## src/rtl/rv_structs.sv

```systemverilog
// Shared types and constants for the RV memory stage.
// Holds the memory-stage FSM state type, the funct3 access-size
// encodings, and a helper that detects misaligned accesses.
package rv_structs;

  typedef enum logic [0:0] {
    IDLE   = 1'b0,
    ACCESS = 1'b1
  } mem_state_t;

  // funct3 encodings for loads/stores (stores use the B/H/W codes)
  localparam logic [2:0] F3_B  = 3'b000;
  localparam logic [2:0] F3_H  = 3'b001;
  localparam logic [2:0] F3_W  = 3'b010;
  localparam logic [2:0] F3_BU = 3'b100;
  localparam logic [2:0] F3_HU = 3'b101;

  // Halfwords must sit on even addresses, words on multiples of four.
  function automatic logic is_misaligned(input logic [2:0] funct3, input logic [1:0] addr_lo);
    logic res;
    case (funct3[1:0])
      2'b01:   res = addr_lo[0];
      2'b10:   res = (addr_lo != 2'b00);
      default: res = 1'b0;
    endcase
    return res;
  endfunction

endpackage

```

## src/rtl/rv_load_align.sv

```systemverilog
// Load data lane extraction and sign/zero extension.
// Byte lane is selected by addr[1:0], halfword lane by addr[1].
module rv_load_align
  import rv_structs::*;
(
  input  logic [31:0] i_rdata,
  input  logic [1:0]  i_addr_lo,
  input  logic [2:0]  i_funct3,
  output logic [31:0] o_data
);

  logic [7:0]  w_byte;
  logic [15:0] w_half;

  // Pick the addressed byte and halfword out of the bus word
  always_comb begin
    w_byte = 8'h00;
    w_half = 16'h0000;
    case (i_addr_lo)
      2'b00:   w_byte = i_rdata[7:0];
      2'b01:   w_byte = i_rdata[15:8];
      2'b10:   w_byte = i_rdata[23:16];
      2'b11:   w_byte = i_rdata[31:24];
      default: w_byte = 8'h00;
    endcase
    if (i_addr_lo[1]) begin
      w_half = i_rdata[31:16];
    end else begin
      w_half = i_rdata[15:0];
    end
  end

  // Extend the selected lane according to the access size/sign
  always_comb begin
    o_data = 32'h0000_0000;
    case (i_funct3)
      F3_B:    o_data = {{24{w_byte[7]}}, w_byte};
      F3_H:    o_data = {{16{w_half[15]}}, w_half};
      F3_W:    o_data = i_rdata;
      F3_BU:   o_data = {24'h00_0000, w_byte};
      F3_HU:   o_data = {16'h0000, w_half};
      default: o_data = i_rdata;
    endcase
  end

endmodule

```

## src/rtl/rv_mem_stage.sv

```systemverilog
// RV pipeline memory stage: registers one instruction from the ALU,
// runs a data-bus access for loads/stores, and presents writeback.
// Optional build macro RV_MISALIGN_TRAP_EN turns misaligned halfword/word
// accesses into single-cycle traps and adds the o_misalign output.
module rv_mem_stage
  import rv_structs::*;
#(
  parameter int unsigned IADDR_SPACE_BITS = 32
) (
  input  logic                        i_clk,
  input  logic                        i_reset_n,
  input  logic                        i_flush,
  input  logic                        i_valid,
  input  logic [31:0]                 i_result,
  input  logic [31:0]                 i_add,
  input  logic                        i_load,
  input  logic                        i_store,
  input  logic                        i_reg_write,
  input  logic [4:0]                  i_rd,
  input  logic [31:0]                 i_wdata,
  input  logic [3:0]                  i_wsel,
  input  logic [2:0]                  i_funct3,
  input  logic                        i_to_trap,
  input  logic [IADDR_SPACE_BITS-1:0] i_pc,
  input  logic                        i_dbus_ack,
  input  logic [31:0]                 i_dbus_rdata,
  output logic                        o_dbus_req,
  output logic                        o_dbus_we,
  output logic [31:0]                 o_dbus_addr,
  output logic [31:0]                 o_dbus_wdata,
  output logic [3:0]                  o_dbus_wsel,
  output logic                        o_wb_valid,
  output logic                        o_reg_write,
  output logic [4:0]                  o_rd,
  output logic [31:0]                 o_wb_data,
  output logic [IADDR_SPACE_BITS-1:0] o_pc,
  output logic                        o_to_trap,
  output logic                        o_ready
`ifdef RV_MISALIGN_TRAP_EN
  ,
  output logic                        o_misalign
`endif
);

  mem_state_t                  r_state;
  mem_state_t                  w_state_next;
  logic                        r_dbus_req;
  logic                        r_dbus_we;
  logic [31:0]                 r_dbus_addr;
  logic [31:0]                 r_dbus_wdata;
  logic [3:0]                  r_dbus_wsel;
  logic                        r_wb_valid;
  logic                        r_reg_write;
  logic [4:0]                  r_rd;
  logic [31:0]                 r_wb_data;
  logic [IADDR_SPACE_BITS-1:0] r_pc;
  logic                        r_to_trap;
  logic [2:0]                  r_funct3;
  logic [1:0]                  r_addr_lo;
  logic                        r_flush_pend;

  logic        w_accept;
  logic        w_misalign;
  logic        w_is_mem;
  logic [31:0] w_load_data;

  assign w_accept = i_valid & (r_state == IDLE) & ~i_flush;

`ifdef RV_MISALIGN_TRAP_EN
  assign w_misalign = (i_load | i_store) & is_misaligned(i_funct3, i_add[1:0]);
`else
  assign w_misalign = 1'b0;
`endif

  // Trapping or misaligned instructions never reach the bus
  assign w_is_mem = (i_load | i_store) & ~i_to_trap & ~w_misalign;

  rv_load_align u_load_align (
    .i_rdata   (i_dbus_rdata),
    .i_addr_lo (r_addr_lo),
    .i_funct3  (r_funct3),
    .o_data    (w_load_data)
  );

  // FSM state register
  always_ff @(posedge i_clk) begin
    if (!i_reset_n) begin
      r_state <= IDLE;
    end else begin
      r_state <= w_state_next;
    end
  end

  // FSM next state: enter ACCESS on an accepted memory op, leave on ack
  always_comb begin
    w_state_next = r_state;
    case (r_state)
      IDLE: begin
        if (w_accept && w_is_mem) begin
          w_state_next = ACCESS;
        end else begin
          w_state_next = IDLE;
        end
      end
      ACCESS: begin
        if (i_dbus_ack) begin
          w_state_next = IDLE;
        end else begin
          w_state_next = ACCESS;
        end
      end
      default: w_state_next = IDLE;
    endcase
  end

  // Datapath: capture accepted instruction, drive bus, produce writeback
  always_ff @(posedge i_clk) begin
    if (!i_reset_n) begin
      r_dbus_req   <= 1'b0;
      r_dbus_we    <= 1'b0;
      r_dbus_addr  <= 32'h0000_0000;
      r_dbus_wdata <= 32'h0000_0000;
      r_dbus_wsel  <= 4'h0;
      r_wb_valid   <= 1'b0;
      r_reg_write  <= 1'b0;
      r_rd         <= 5'd0;
      r_wb_data    <= 32'h0000_0000;
      r_pc         <= '0;
      r_to_trap    <= 1'b0;
      r_funct3     <= 3'b000;
      r_addr_lo    <= 2'b00;
      r_flush_pend <= 1'b0;
    end else begin
      r_wb_valid <= 1'b0;
      case (r_state)
        IDLE: begin
          if (w_accept) begin
            r_rd      <= i_rd;
            r_pc      <= i_pc;
            r_to_trap <= i_to_trap | w_misalign;
            if (w_is_mem) begin
              r_dbus_req   <= 1'b1;
              r_dbus_we    <= i_store;
              r_dbus_addr  <= {i_add[31:2], 2'b00};
              r_dbus_wdata <= i_wdata;
              r_dbus_wsel  <= i_wsel;
              r_reg_write  <= i_reg_write & ~i_store;
              r_funct3     <= i_funct3;
              r_addr_lo    <= i_add[1:0];
              r_flush_pend <= 1'b0;
            end else begin
              r_wb_valid  <= 1'b1;
              r_wb_data   <= i_result;
              r_reg_write <= i_reg_write & ~w_misalign;
            end
          end
        end
        ACCESS: begin
          if (i_flush) begin
            r_flush_pend <= 1'b1;
          end
          if (i_dbus_ack) begin
            r_dbus_req   <= 1'b0;
            r_dbus_we    <= 1'b0;
            r_wb_valid   <= ~(r_flush_pend | i_flush);
            r_flush_pend <= 1'b0;
            if (!r_dbus_we) begin
              r_wb_data <= w_load_data;
            end
          end
        end
        default: r_dbus_req <= 1'b0;
      endcase
    end
  end

`ifdef RV_MISALIGN_TRAP_EN
  logic r_misalign;

  // Misalignment flag, presented alongside its writeback pulse
  always_ff @(posedge i_clk) begin
    if (!i_reset_n) begin
      r_misalign <= 1'b0;
    end else if (r_state == IDLE) begin
      r_misalign <= w_accept & w_misalign;
    end else begin
      r_misalign <= 1'b0;
    end
  end

  assign o_misalign = r_misalign;
`endif

  assign o_ready      = (r_state == IDLE);
  assign o_dbus_req   = r_dbus_req;
  assign o_dbus_we    = r_dbus_we;
  assign o_dbus_addr  = r_dbus_addr;
  assign o_dbus_wdata = r_dbus_wdata;
  assign o_dbus_wsel  = r_dbus_wsel;
  assign o_wb_valid   = r_wb_valid;
  assign o_reg_write  = r_reg_write;
  assign o_rd         = r_rd;
  assign o_wb_data    = r_wb_data;
  assign o_pc         = r_pc;
  assign o_to_trap    = r_to_trap;

endmodule

```

## config.mk

```make
export PLATFORM = ihp-sg13g2
export DESIGN_NAME = rv_mem_stage
export DESIGN_NICKNAME = d
export VERILOG_FILES = /design/src/rtl/rv_structs.sv /design/src/rtl/rv_load_align.sv /design/src/rtl/rv_mem_stage.sv
export SDC_FILE = /design/constraint.sdc
export NUM_CORES = 1
export LEC_CHECK = 0
export ABC_AREA = 1
export BUFFER_PORTS_ARGS = -buffer_cell sg13g2_buf_1
export CORE_MARGIN = 20
export CORE_UTILIZATION = 54
export CTS_CLUSTER_SIZE = 6
export DETAILED_ROUTE_END_ITERATION = 12
export PLACE_DENSITY = 0.88
export RECOVER_POWER = 100
export SYNTH_ARGS = -nofsm -noshare
export SYNTH_HDL_FRONTEND = slang
export SYNTH_SLANG_ARGS = --single-unit
```

## constraint.sdc

```tcl
create_clock -name i_clk -period 1.6 [get_ports i_clk]
set_input_delay 0 -clock i_clk [delete_from_list [all_inputs] [get_ports i_clk]]
set_output_delay 0 -clock i_clk [all_outputs]
set_load 0.01 [all_outputs]
```

== Yosys cells after proc, flatten, opt, wreduce, memory -nomap -nowiden ==
Cells that the tools add are included.
W data, S select, Z words.
Word-level totals
  RAM bits: 0
  bits of input ports: 181
  ROM bits: 0
  bits in latches: 0
  memories: 0
  output and inout port bits: 143
  flip-flop bits (word level): 147
Cells by class
  magnitude comparators: 0
  reductions and logical operators: 8
  equal/unequal tests: 12
  $add $sub $neg: 0
  multipliers: 0
  shift operators: 0
  bitwise gates (word level): 11
  muxes and demuxes: 28
  divide/modulo/power cells: 0
Operators with widths (number)
  $mux W32: 4
  $pmux W32 S4: 1
  $pmux W32 S2: 1
  $pmux W8 S4: 1
  $mux W16: 1
  $mux W1: 15
  $pmux W1 S2: 5
  $reduce_and A3 Y1: 3
  $eq A3 B3 Y1 const B: 2
  $ne A2 B2 Y1 const B: 3
  $not A1 Y1: 5
  $and A1 B1 Y1: 4
  $eq A2 B2 Y1 const B: 2
  $ne A2 B1 Y1 const B: 2
  $reduce_and A4 Y1: 1
  $eq A3 B1 Y1 const B: 1
  $logic_not A3 Y1: 1
  $ne A3 B3 Y1 const B: 1
  $eq A2 B1 Y1 const B: 1
  $logic_not A2 Y1: 1
  $or A1 B1 Y1: 2
  $reduce_and A2 Y1: 1
  $logic_and A1 B1 Y1: 1

== Depth between registers and ports, before layout ==
Gate-level depths: netlist of the first run.
  word-level depth: 6
  mapped depth: 10
  depth with buffers taken out: 9

== Modules after synthesis ==
Synthesis of the first run repeated with hierarchy kept, for this count alone.
Unflattened totals
  cells, all modules: 934
  area, all modules: 13617.0 µm²
By module, submodules not included
  rv_mem_stage: area each 12445.0 µm², times used 1, cells an instance 799
  rv_load_align: area each 1172.1 µm², times used 1, cells an instance 135

== Worst setup path before layout of the first run ==
OpenSTA, ideal clock, no wires.
  path type: register to register
  start point: register r_state
  end point: register r_wb_data[6], in the netlist o_wb_data[6]
  period minus slack after synthesis: 980 ps
  stages on the path, launching flop included: 10
  library setup time: 124 ps
  setup slack: 620 ps
  buffers on the path: 4
  arrival: 856 ps
  cells stage by stage: dfrbpq_1 > buf_8 > nor3_2 > buf_4 > a21oi_2 > nor2b_2 > buf_8 > buf_8 > o21ai_1 > a21oi_1
Between the ends
  cells in the longest elaborated chain, start to end: 5
  elaborated cells on any way between the ends: 9
  those cells by class: eq/ne (4); mux (1); bitwise (3); reduce/logical (1)
RTL lines
  start: declaration: line rv_mem_stage.sv:45  | mem_state_t r_state;
  start signal: assignment: line rv_mem_stage.sv:90  | r_state <= w_state_next;
  $not A1 Y1 (no source line)
  $and A1 B1 Y1 (2 in a row): line rv_mem_stage.sv:67  | assign w_accept = i_valid & (r_state == IDLE) & ~i_flush;
  $ne A2 B1 Y1 (no source line)
  $reduce_and A4 Y1 (no source line)
  end signal: assignment: line rv_mem_stage.sv:153  | r_wb_data <= i_result;
  end signal: assignment: line rv_mem_stage.sv:168  | r_wb_data <= w_load_data;
  end: declaration: line rv_mem_stage.sv:55  | logic [31:0] r_wb_data;
Parallel ways exist; a longest one is shown, timed or not.
A chain may end at the register's enable or synchronous reset.

== Worst setup path after layout of the first run ==
  start point: register r_addr_lo[1]
  end point: register r_wb_data[23], in the netlist o_wb_data[23]
Between the ends
  cells in the longest elaborated chain, start to end: 6
  elaborated cells on any way between the ends: 10
  those cells by class: eq/ne (3); mux (6); reduce/logical (1)
RTL lines
  start: declaration: line rv_mem_stage.sv:59  | logic [1:0] r_addr_lo;
  start signal: assignment: line rv_mem_stage.sv:149  | r_addr_lo <= i_add[1:0];
  $eq A2 B2 Y1, or another cell as far along: line rv_load_align.sv:19  | case (i_addr_lo)
  $pmux W8 S4: line rv_load_align.sv:19
  $pmux W32 S4 *: line rv_load_align.sv:36  | case (i_funct3)
  $mux W32 *: line rv_mem_stage.sv:167  | if (!r_dbus_we) begin
  $mux W32 *: line rv_mem_stage.sv:162  | if (i_dbus_ack) begin
  $pmux W32 S2 *: line rv_mem_stage.sv:135  | case (r_state)
Mark *: on every way between the ends. The rest lies on a longest branch, timed or not. The select of a mux whose other input is x is not followed.

==> impl_metrics.tcl, run 1 <==
set metrics [dict create \
    status "complete, but fails checks" \
    violations "max-fanout violations" \
    setup_slack_ns 0.0223 \
    grt_start_max_net_pins 17 \
    taps 0 \
    portBuffers 321 \
    place_hpwl_mm 28.2 \
    avgSynthCellArea_um2 15.7 \
    die_h_um 195 \
    first_iter_violations 1048 \
    stdcell_count 1568 \
    finalCriticalPeriod_ns 1.58 \
    p_clk_frac 0.408 \
    syn_to_final_growth_pct 60.6 \
    p_comb_frac 0.103 \
    cp.arrival_ns 1.82 \
    clk_pin_slew_worst_paths_ns 0.03 \
    wl_mm 50.2 \
    clkLatencyLatePin_ns 0.37 \
    clock-skew-final_ns 0.0109 \
    grt_overflow 0 \
    insertedDiodeCount 0 \
    final_cell_mix "buf_1 (419), dlygate4sd3_1 (172), a21oi_1 (170)" \
    h-tree-depth 5 \
    firstDrtPassIters 5 \
    power.net_switching_w 0.00213 \
    grt_pass1_wl_mm 71.9 \
    drv_slew 0 \
    grt_pass1_vias 8904 \
    ctsLongestPathBuffers 3 \
    internal_power_w 0.00873 \
    setup_violations 0 \
    worstSetupPathType "reg -> reg" \
    postSynthCellCount 825 \
    switching_share 0.196 \
    cap_violations 0 \
    yosys.cell_types.count 27 \
    cts-buffers-inserted 49 \
    peakVddDrop_v 0.0107 \
    via_count 9567 \
    cts-root-buf "buf_8" \
    drv_fanout 1 \
    row_count 40 \
    dp_slack_ns 0.173 \
    cp_max_fo 8 \
    tightestPinTransition_ns 0.228 \
    start_kind "register" \
    hold_viol 0 \
    crit_chain "nand2_1, nand2_1, nand3_1, buf_1, nand3_1, nand2_1, dlygate4sd3_1, a21oi_1" \
    antenna_found_initial 0 \
    place_inst 1325 \
    drcViolationCount 0 \
    ys_warn_count 1 \
    cp.required_ns 1.84 \
    crit_path_end_kind "register" \
    crit_buf_inv 2 \
    hp-class "in -> reg" \
    leakage_nw 378 \
    layout-drive-gt1-share 0.0446 \
    finalCritPeriodShare 0.986 \
    core-area_um2 23400 \
    cts_tree "done" \
    initial_core_util 0.555 \
    critPathSlowestCell "dlygate4sd3_1" \
    clock_sinks 147 \
    gp_congestion 0.626 \
    synth-seq-cells 147 \
    slew_headroom 0.909 \
    pwr_density_cell_nw_per_um2 521 \
    pwr-share-seq 0.490 \
    die_x_um 195 \
    io_pins 324 \
    cp_slowest_stage_delay_ns 0.41 \
    final_nets 1738 \
    ys_seq_area_frac 0.555 \
    crit_top_cell "nand2_1" \
    clock.fmax_mhz 634 \
    grtUsageTotal 0.170 \
    final_common_cell "buf_1" \
    wl_per_cell_um 32.0 \
    vias_per_cell 6.10 \
    critical_path.top_delay_family "buffers and inverters" \
    synth_area_um2 13000 \
    die_area_um2 38000 \
    final_antenna_net_count 0 \
]
[sequential cells by signal, summed over array words and instances (netlist names)]
register and flops:
o_to_trap 1, o_dbus_we 1, o_wb_valid 1, o_dbus_wsel 4, o_dbus_wdata 32, o_wb_data 32, r_addr_lo 2, o_dbus_req 1
o_rd 5, r_state 1, o_dbus_addr 30, r_funct3 3, o_reg_write 1, r_flush_pend 1, o_pc 32
[path summary, 6_finish.rpt]
path / from / slack (ns) / depth (start not counted) / to
setup / recovery: r_addr_lo[1] / 0.02 / 8 / o_wb_data[23]
hold / removal: i_dbus_rdata[7] / 0.02 / 4 / o_wb_data[7]
hold reg to reg: o_dbus_addr[16] / 0.29 / 2 / o_dbus_addr[16]
setup reg to reg: r_addr_lo[1] / 0.02 / 8 / o_wb_data[23]
[layer usage]
metal,global-route usage,vias to the layer above,routed length [um]
Metal1,-,4173,-
Metal2,0.464,4557,25000
Metal3,0.219,829,18500
Metal4,0.0302,8,6650
Metal5,0,-,67
[through the flow]
stage / hold WS, ns / total power (W) / instance area (um2) / util / setup TNS [ns]
after global routing: 0.0183 / 0.0111 / 20800 / 0.891 / -0.104
after detailed placement: 0.163 / 0.00606 / 16400 / 0.700 / 0
after CTS: 0.000349 / 0.0106 / 20800 / 0.888 / 0
after floorplan: 0.0779 / 0.00575 / 14000 / - / 0
after global placement: 0.158 / 0.00603 / 16400 / 0.700 / 0
final: 0.0189 / 0.0109 / 20800 / 0.891 / 0
[power groups by stage]
stage / Combinational, W / Clock (W) / Sequential, W
after global routing: 0.00120 / 0.00459 / 0.00532
after detailed placement: 0.000723 / 0 / 0.00534
after CTS: 0.000999 / 0.00432 / 0.00530
after global placement: 0.000704 / 0 / 0.00533
after floorplan: 0.000388 / 0 / 0.00536
final: 0.00112 / 0.00443 / 0.00532
[synth_stat cells]
master | count | area [um2]
a21oi_1 | 169 | 1530
o21ai_1 | 163 | 1480
dfrbpq_1 | 147 | 7200
inv_1 | 120 | 653
nand2_1 | 55 | 399
nand2b_1 | 34 | 308
nand3_1 | 30 | 272
buf_1 | 29 | 210
buf_2 | 18 | 163
buf_4 | 13 | 189
nor2_1 | 12 | 87.1
a22oi_1 | 7 | 75.9
buf_8 | 7 | 165
inv_4 | 3 | 32.7
nor2b_1 | 3 | 27.2
a21oi_2 | 2 | 29.0
inv_2 | 2 | 14.5
nor2_2 | 2 | 21.8
a21o_1 | 1 | 12.7
a221oi_1 | 1 | 14.5
nand3b_1 | 1 | 12.7
nand4_1 | 1 | 10.9
nor2b_2 | 1 | 12.7
nor3_1 | 1 | 9.07
nor3_2 | 1 | 16.3
tiehi | 1 | 7.26
tielo | 1 | 7.26
[cell families after synthesis]
| kind of cell | share of synthesized area |
|---|---|
| compound gates | 0.242 |
| buf+inv | 0.110 |
| flops | 0.555 |
| simple gates | 0.0908 |
| other cells | 0.00112 |
[area by class of cell]
| cell class | instances | area [um2] |
|---|---|---|
| Clock buffer | 49 | 1500 |
| Clock inverter | 13 | 70.8 |
| Fill cell | 637 | 2540 |
| Inverter | 125 | 700 |
| Multi-Input combinational cell | 484 | 4320 |
| Sequential cell | 147 | 7200 |
| Tie cell | 149 | 1080 |
| Timing Repair Buffer | 601 | 5950 |
[what timing repair did]
item / CTS / global route
hold buffers: 172 / 0
resized for setup: 0 / 12
endpoints found under the setup margin: 0 / 22
setup buffers: 0 / 9
hold endpoints to repair: 146 / 0
[tightest hold or removal path: stages]
cell     delay, ns
buf_1         0.07
a22oi_1       0.09
a21o_1        0.13
a21oi_1       0.06
No activity file was read; power rests on OpenSTA's default activity.
==> inputs of run 2 (changes only) <==
- SETUP_SLACK_MARGIN: unset -> 0.3
==> impl_metrics.tcl, run 2 (same netlist as run 1, synthesis figures left out) <==
set metrics [dict create \
    insertedDiodeCount 0 \
    portBuffers 321 \
    initial_core_util 0.555 \
    reg2reg_to "o_wb_data[15]" \
    clock_sinks 147 \
    nFillCells 646 \
    hold_viol 0 \
    fin_util 0.890 \
    wl_metal3_mm 18.0 \
    die_x_um 195 \
    regArea_um2 7200 \
    peakVddDrop_v 0.0123 \
    final_cell_mix "buf_1 (413), a21oi_1 (169), dlygate4sd3_1 (169)" \
    crit_buf_inv 4 \
    io_pins 324 \
    layout-drive-gt1-share 0.0467 \
    cts-root-buf "buf_8" \
    finalCriticalPeriod_ns 1.39 \
    gp_congestion 0.626 \
    clkLatencyLatePin_ns 0.37 \
    die_h_um 195 \
    internal_power_w 0.00872 \
    worstSetupPathType "reg -> reg" \
    status "complete, but fails checks" \
    pwr_density_cell_nw_per_um2 519 \
    r2r_slack_ns 0.21 \
    rsz0062_at_grt "yes" \
    wl_per_cell_um 31.9 \
    worst_hold_path.num_cells 4 \
    crit_path_end_kind "register" \
    grtUsageTotal 0.170 \
    reg2regPathDepth 9 \
    dp_slack_ns 0.173 \
    power.net_switching_w 0.00208 \
    cp.required_ns 1.83 \
    clock.fmax_mhz 722 \
    drv_fanout 1 \
    place_hpwl_mm 28.2 \
    leakage_nw 377 \
    min_from "i_dbus_rdata[7]" \
    slew_headroom 0.841 \
    cp_slowest_stage_delay_ns 0.21 \
    crit_top_cell "buf_1" \
    cp.arrival_ns 1.61 \
    clock-skew-final_ns 0.00851 \
    drv_slew 0 \
    violations "max-fanout violations" \
    final_common_cell "buf_1" \
    critPathSlowestCell "dfrbpq_1" \
    grt_pass1_vias 8868 \
    setup_violations 0 \
    row_count 40 \
    first_iter_violations 1083 \
    vias_per_cell 6.05 \
    start_kind "register" \
    fin_tns_setup_ns 0 \
    antenna_found_initial 0 \
    cp_max_fo 7 \
    p_clk_frac 0.405 \
    die_area_um2 38000 \
    pwr-share-seq 0.492 \
    setup_slack_ns 0.214 \
    grt_pass1_wl_mm 71.4 \
    drcViolationCount 0 \
    critical_path.top_delay_family "buffers and inverters" \
    ctsLongestPathBuffers 3 \
    syn_to_final_growth_pct 60.4 \
    core-area_um2 23400 \
    r2r-start "r_state" \
    cts_tree "done" \
    power_w 0.0108 \
    min_to "o_wb_data[7]" \
    multi_input_area_um2 4320 \
    hp-class "in -> reg" \
    crit_chain "nor3_2, buf_1, a21oi_1, nor2b_1, buf_8, buf_1, buf_1, o21ai_1, a21oi_1" \
    wl_metal4_mm 7.22 \
    cts-buffers-inserted 49 \
    wl_mm 49.8 \
    grt_start_max_net_pins 17 \
    grt_overflow 0 \
    via_count 9470 \
    final_antenna_net_count 0 \
    wl_metal2_mm 24.5 \
    h-tree-depth 5 \
    taps 0 \
    final_nets 1734 \
    firstDrtPassIters 4 \
    clk_pin_slew_worst_paths_ns 0.03 \
    switching_share 0.193 \
    tightestPinTransition_ns 0.399 \
    finalCritPeriodShare 0.866 \
    p_comb_frac 0.102 \
    cap_violations 0 \
]
-- run 2: final cells by class --
cell class	instances	share of cell area
Timing Repair Buffer	597	0.285
Clock buffer	49	0.0723
Sequential cell	147	0.346
Inverter	125	0.0336
Tie cell	149	0.0520
Clock inverter	13	0.00340
Multi-Input combinational cell	484	0.208
-- run 2: layer usage --
layer	share of wire	up-vias	track usage
Metal1	-	4157	-
Metal2	0.49	4410	0.461
Metal3	0.36	887	0.214
Metal4	0.14	16	0.0370
Metal5	0.0027	-	0.000636
-- run 2: worst max-delay path by stage --
stage,from,end,slack [ns],cells after the start
after floorplan,r_state,o_wb_data[6],0.62,9
after global placement,r_state,o_pc[22],0.26,7
after detailed placement,r_state,o_pc[23],0.17,7
after CTS,r_state,o_ready,0.21,5
after global routing,r_state,o_wb_data[15],0.12,9
final,r_state,o_wb_data[15],0.21,9
-- run 2: what timing repair did --
item,CTS,global route
setup endpoints to repair,59,114
setup buffers,3,5
pin swaps,1,3
hold buffers,169,0
gates resized for setup,14,25
hold endpoints to repair,146,0
-- run 2: power groups by stage --
stage	Combinational [W]	Sequential, W	Clock [W]
CTS	0.00100	0.00530	0.00432
global placement	0.000704	0.00533	0
finish	0.00111	0.00532	0.00438
global route	0.00119	0.00532	0.00455
floorplan	0.000388	0.00536	0
detailed placement	0.000723	0.00534	0
-- run 2: through the flow --
step	std cells	hold slack (ns)	area, um2
6_report	1564	0.0195	20800
5_1_grt	1564	0.0128	20800
4_1_cts	1559	0.000484	20800
3_5_place_dp	1325	0.163	16400
3_3_place_gp	1325	0.158	16400
2_1_floorplan	972	0.0779	14000
-- run 2: worst reg2reg max path, delay by kind of cell (launching register included) --
kind / cells / stage delay, ns
buffers and inverters: 4 / 0.51
DFF: 1 / 0.21
and+or+nand+nor: 2 / 0.29
AOI/OAI and AO/OA: 3 / 0.24
==> inputs of run 3 (changes only) <==
- CELL_PAD_IN_SITES_DETAIL_PLACEMENT: unset -> 2
- CELL_PAD_IN_SITES_GLOBAL_PLACEMENT: unset -> 2
- CORE_UTILIZATION: 54 -> 33
- PLACE_DENSITY: 0.88 -> unset
- PLACE_DENSITY_LB_ADDON: unset -> 0.1
==> impl_metrics.tcl, run 3 (same netlist as run 1, synthesis figures left out) <==
set metrics [dict create \
    grt_overflow 0 \
    crit_path_end_kind "register" \
    antenna_found_initial 0 \
    setup_slack_ns 0.232 \
    grt_pass1_vias 9361 \
    r2r_slack_ns 0.23 \
    start_kind "register" \
    slew_headroom 0.919 \
    insertedDiodeCount 0 \
    top_layer "Metal4" \
    dp_slack_ns 0.119 \
    gp_congestion 0.598 \
    drv_fanout 1 \
    cap_violations 0 \
    power_w 0.0109 \
    final_antenna_net_count 0 \
    portBuffers 321 \
    hp-class "in -> reg" \
    reg2regPathDepth 8 \
    wl_metal4_um 870 \
    final_nets 1745 \
    die_h_um 238 \
    firstDrtPassIters 4 \
    min_from "i_dbus_rdata[23]" \
    wl_metal3_mm 21.3 \
    violations "max-fanout violations" \
    wl_metal2_mm 29.9 \
    taps 0 \
    setup_violations 0 \
    worst_hold_path.num_cells 5 \
    r2r-start "r_state" \
    fin_tns_setup_ns 0 \
    peakVddDrop_v 0.0129 \
    clk_pin_slew_worst_paths_ns 0.03 \
    tightestPinTransition_ns 0.203 \
    h-tree-depth 5 \
    wl_mm 52.0 \
    first_iter_violations 430 \
    min_to "o_wb_data[23]" \
    cp_max_fo 8 \
    final_cell_mix "buf_1 (426), a21oi_1 (170), o21ai_1 (163), dlygate4sd3_1 (163)" \
    place_hpwl_mm 33.7 \
    ctsLongestPathBuffers 3 \
    worstSetupPathType "reg -> reg" \
    wl_per_cell_um 33.0 \
    cts_tree "done" \
    die_x_um 238 \
    clkLatencyLatePin_ns 0.38 \
    hold_viol 0 \
    core-area_um2 38100 \
    cp.arrival_ns 1.62 \
    leakage_nw 1190 \
    clock.fmax_mhz 731 \
    cts-root-buf "buf_8" \
    cp.required_ns 1.85 \
    io_pins 324 \
    syn_to_final_growth_pct 61.3 \
    layout-drive-gt1-share 0.0489 \
    grt_pass1_wl_mm 76.9 \
    vias_per_cell 5.29 \
    initial_core_util 0.340 \
    clock_sinks 147 \
    finalCritPeriodShare 0.855 \
    clock-skew-final_ns 0.00820 \
    pwr_density_cell_nw_per_um2 521 \
    grtUsageTotal 0.120 \
    drv_slew 0 \
    drcViolationCount 0 \
    grt_start_max_net_pins 17 \
    die_area_um2 56700 \
    status "complete, but fails checks" \
    cts-buffers-inserted 49 \
    final_common_cell "buf_1" \
    hold_ws_ns 0.0159 \
    row_count 51 \
    reg2reg_to "o_dbus_wdata[4]" \
    via_count 8328 \
    rsz0062_at_grt "yes" \
    finalCriticalPeriod_ns 1.37 \
]
run 3: changes by cell type in the layout (fill, tap and decap cells not counted), sizes merged:
cell,before,now
buf,477,494
dlygate4sd3,169,163
run 3: how the worst max path moves through the flow:
| stage | startpoint | cells past startpoint | slack, ns | to |
|---|---|---|---|---|
| floorplan | r_state | 9 | 0.62 | o_wb_data[6] |
| CTS | r_state | 6 | 0.25 | o_pc[3] |
| finish | r_state | 8 | 0.23 | o_dbus_wdata[4] |
| detailed placement | r_state | 7 | 0.12 | o_dbus_wdata[25] |
| global placement | r_addr_lo[1] | 7 | 0.16 | o_wb_data[21] |
| global route | r_state | 8 | 0.14 | o_wb_data[26] |
run 3: what timing repair did:
action | CTS | global route
setup buffers | 8 | 7
pin swaps | 2 | 4
hold buffers | 163 | 0
resized for setup | 2 | 12
hold endpoints to repair | 147 | 0
endpoints found under the setup margin | 97 | 89
run 3: power breakdown:
| part | switching (W) | internal (W) |
|---|---|---|
| combinational | 0.000602 | 0.000509 |
| clock | 0.00147 | 0.00299 |
| sequential | 0.0000819 | 0.00523 |
run 3: final cells by class:
class                      instances  area [um2]
fill                            2442       17200
sequential                       147        7200
timing repair buffer             608        6030
multi-input combinational        484        4320
clock buffer                      49        1500
tie                              149        1080
inverter                         125         699
clock inverter                    13        70.8
run 3: stage by stage:
stage	instances	instance area, um2	utilization
finish	1575	20900	0.548
global route	1575	20900	0.548
CTS	1568	20900	0.548
detailed placement	1335	16600	0.434
global placement	1332	16500	0.434
floorplan	972	14000	-
run 3: worst max-delay path, stage by stage, from the launching register on:
cell and delay (ns):
dfrbpq_1 0.24, nor3_2 0.16, nand2_1 0.12, buf_4 0.12, buf_1 0.08, buf_1 0.15, buf_1 0.18, o21ai_1 0.13
a21oi_1 0.07
run 3: metal layers:
metal   global-route usage  vias to the layer above
Metal1                   -                     4183
Metal2               0.319                     4053
Metal3               0.177                       92
Metal4            0.000912                        0
Metal5                   0                        -
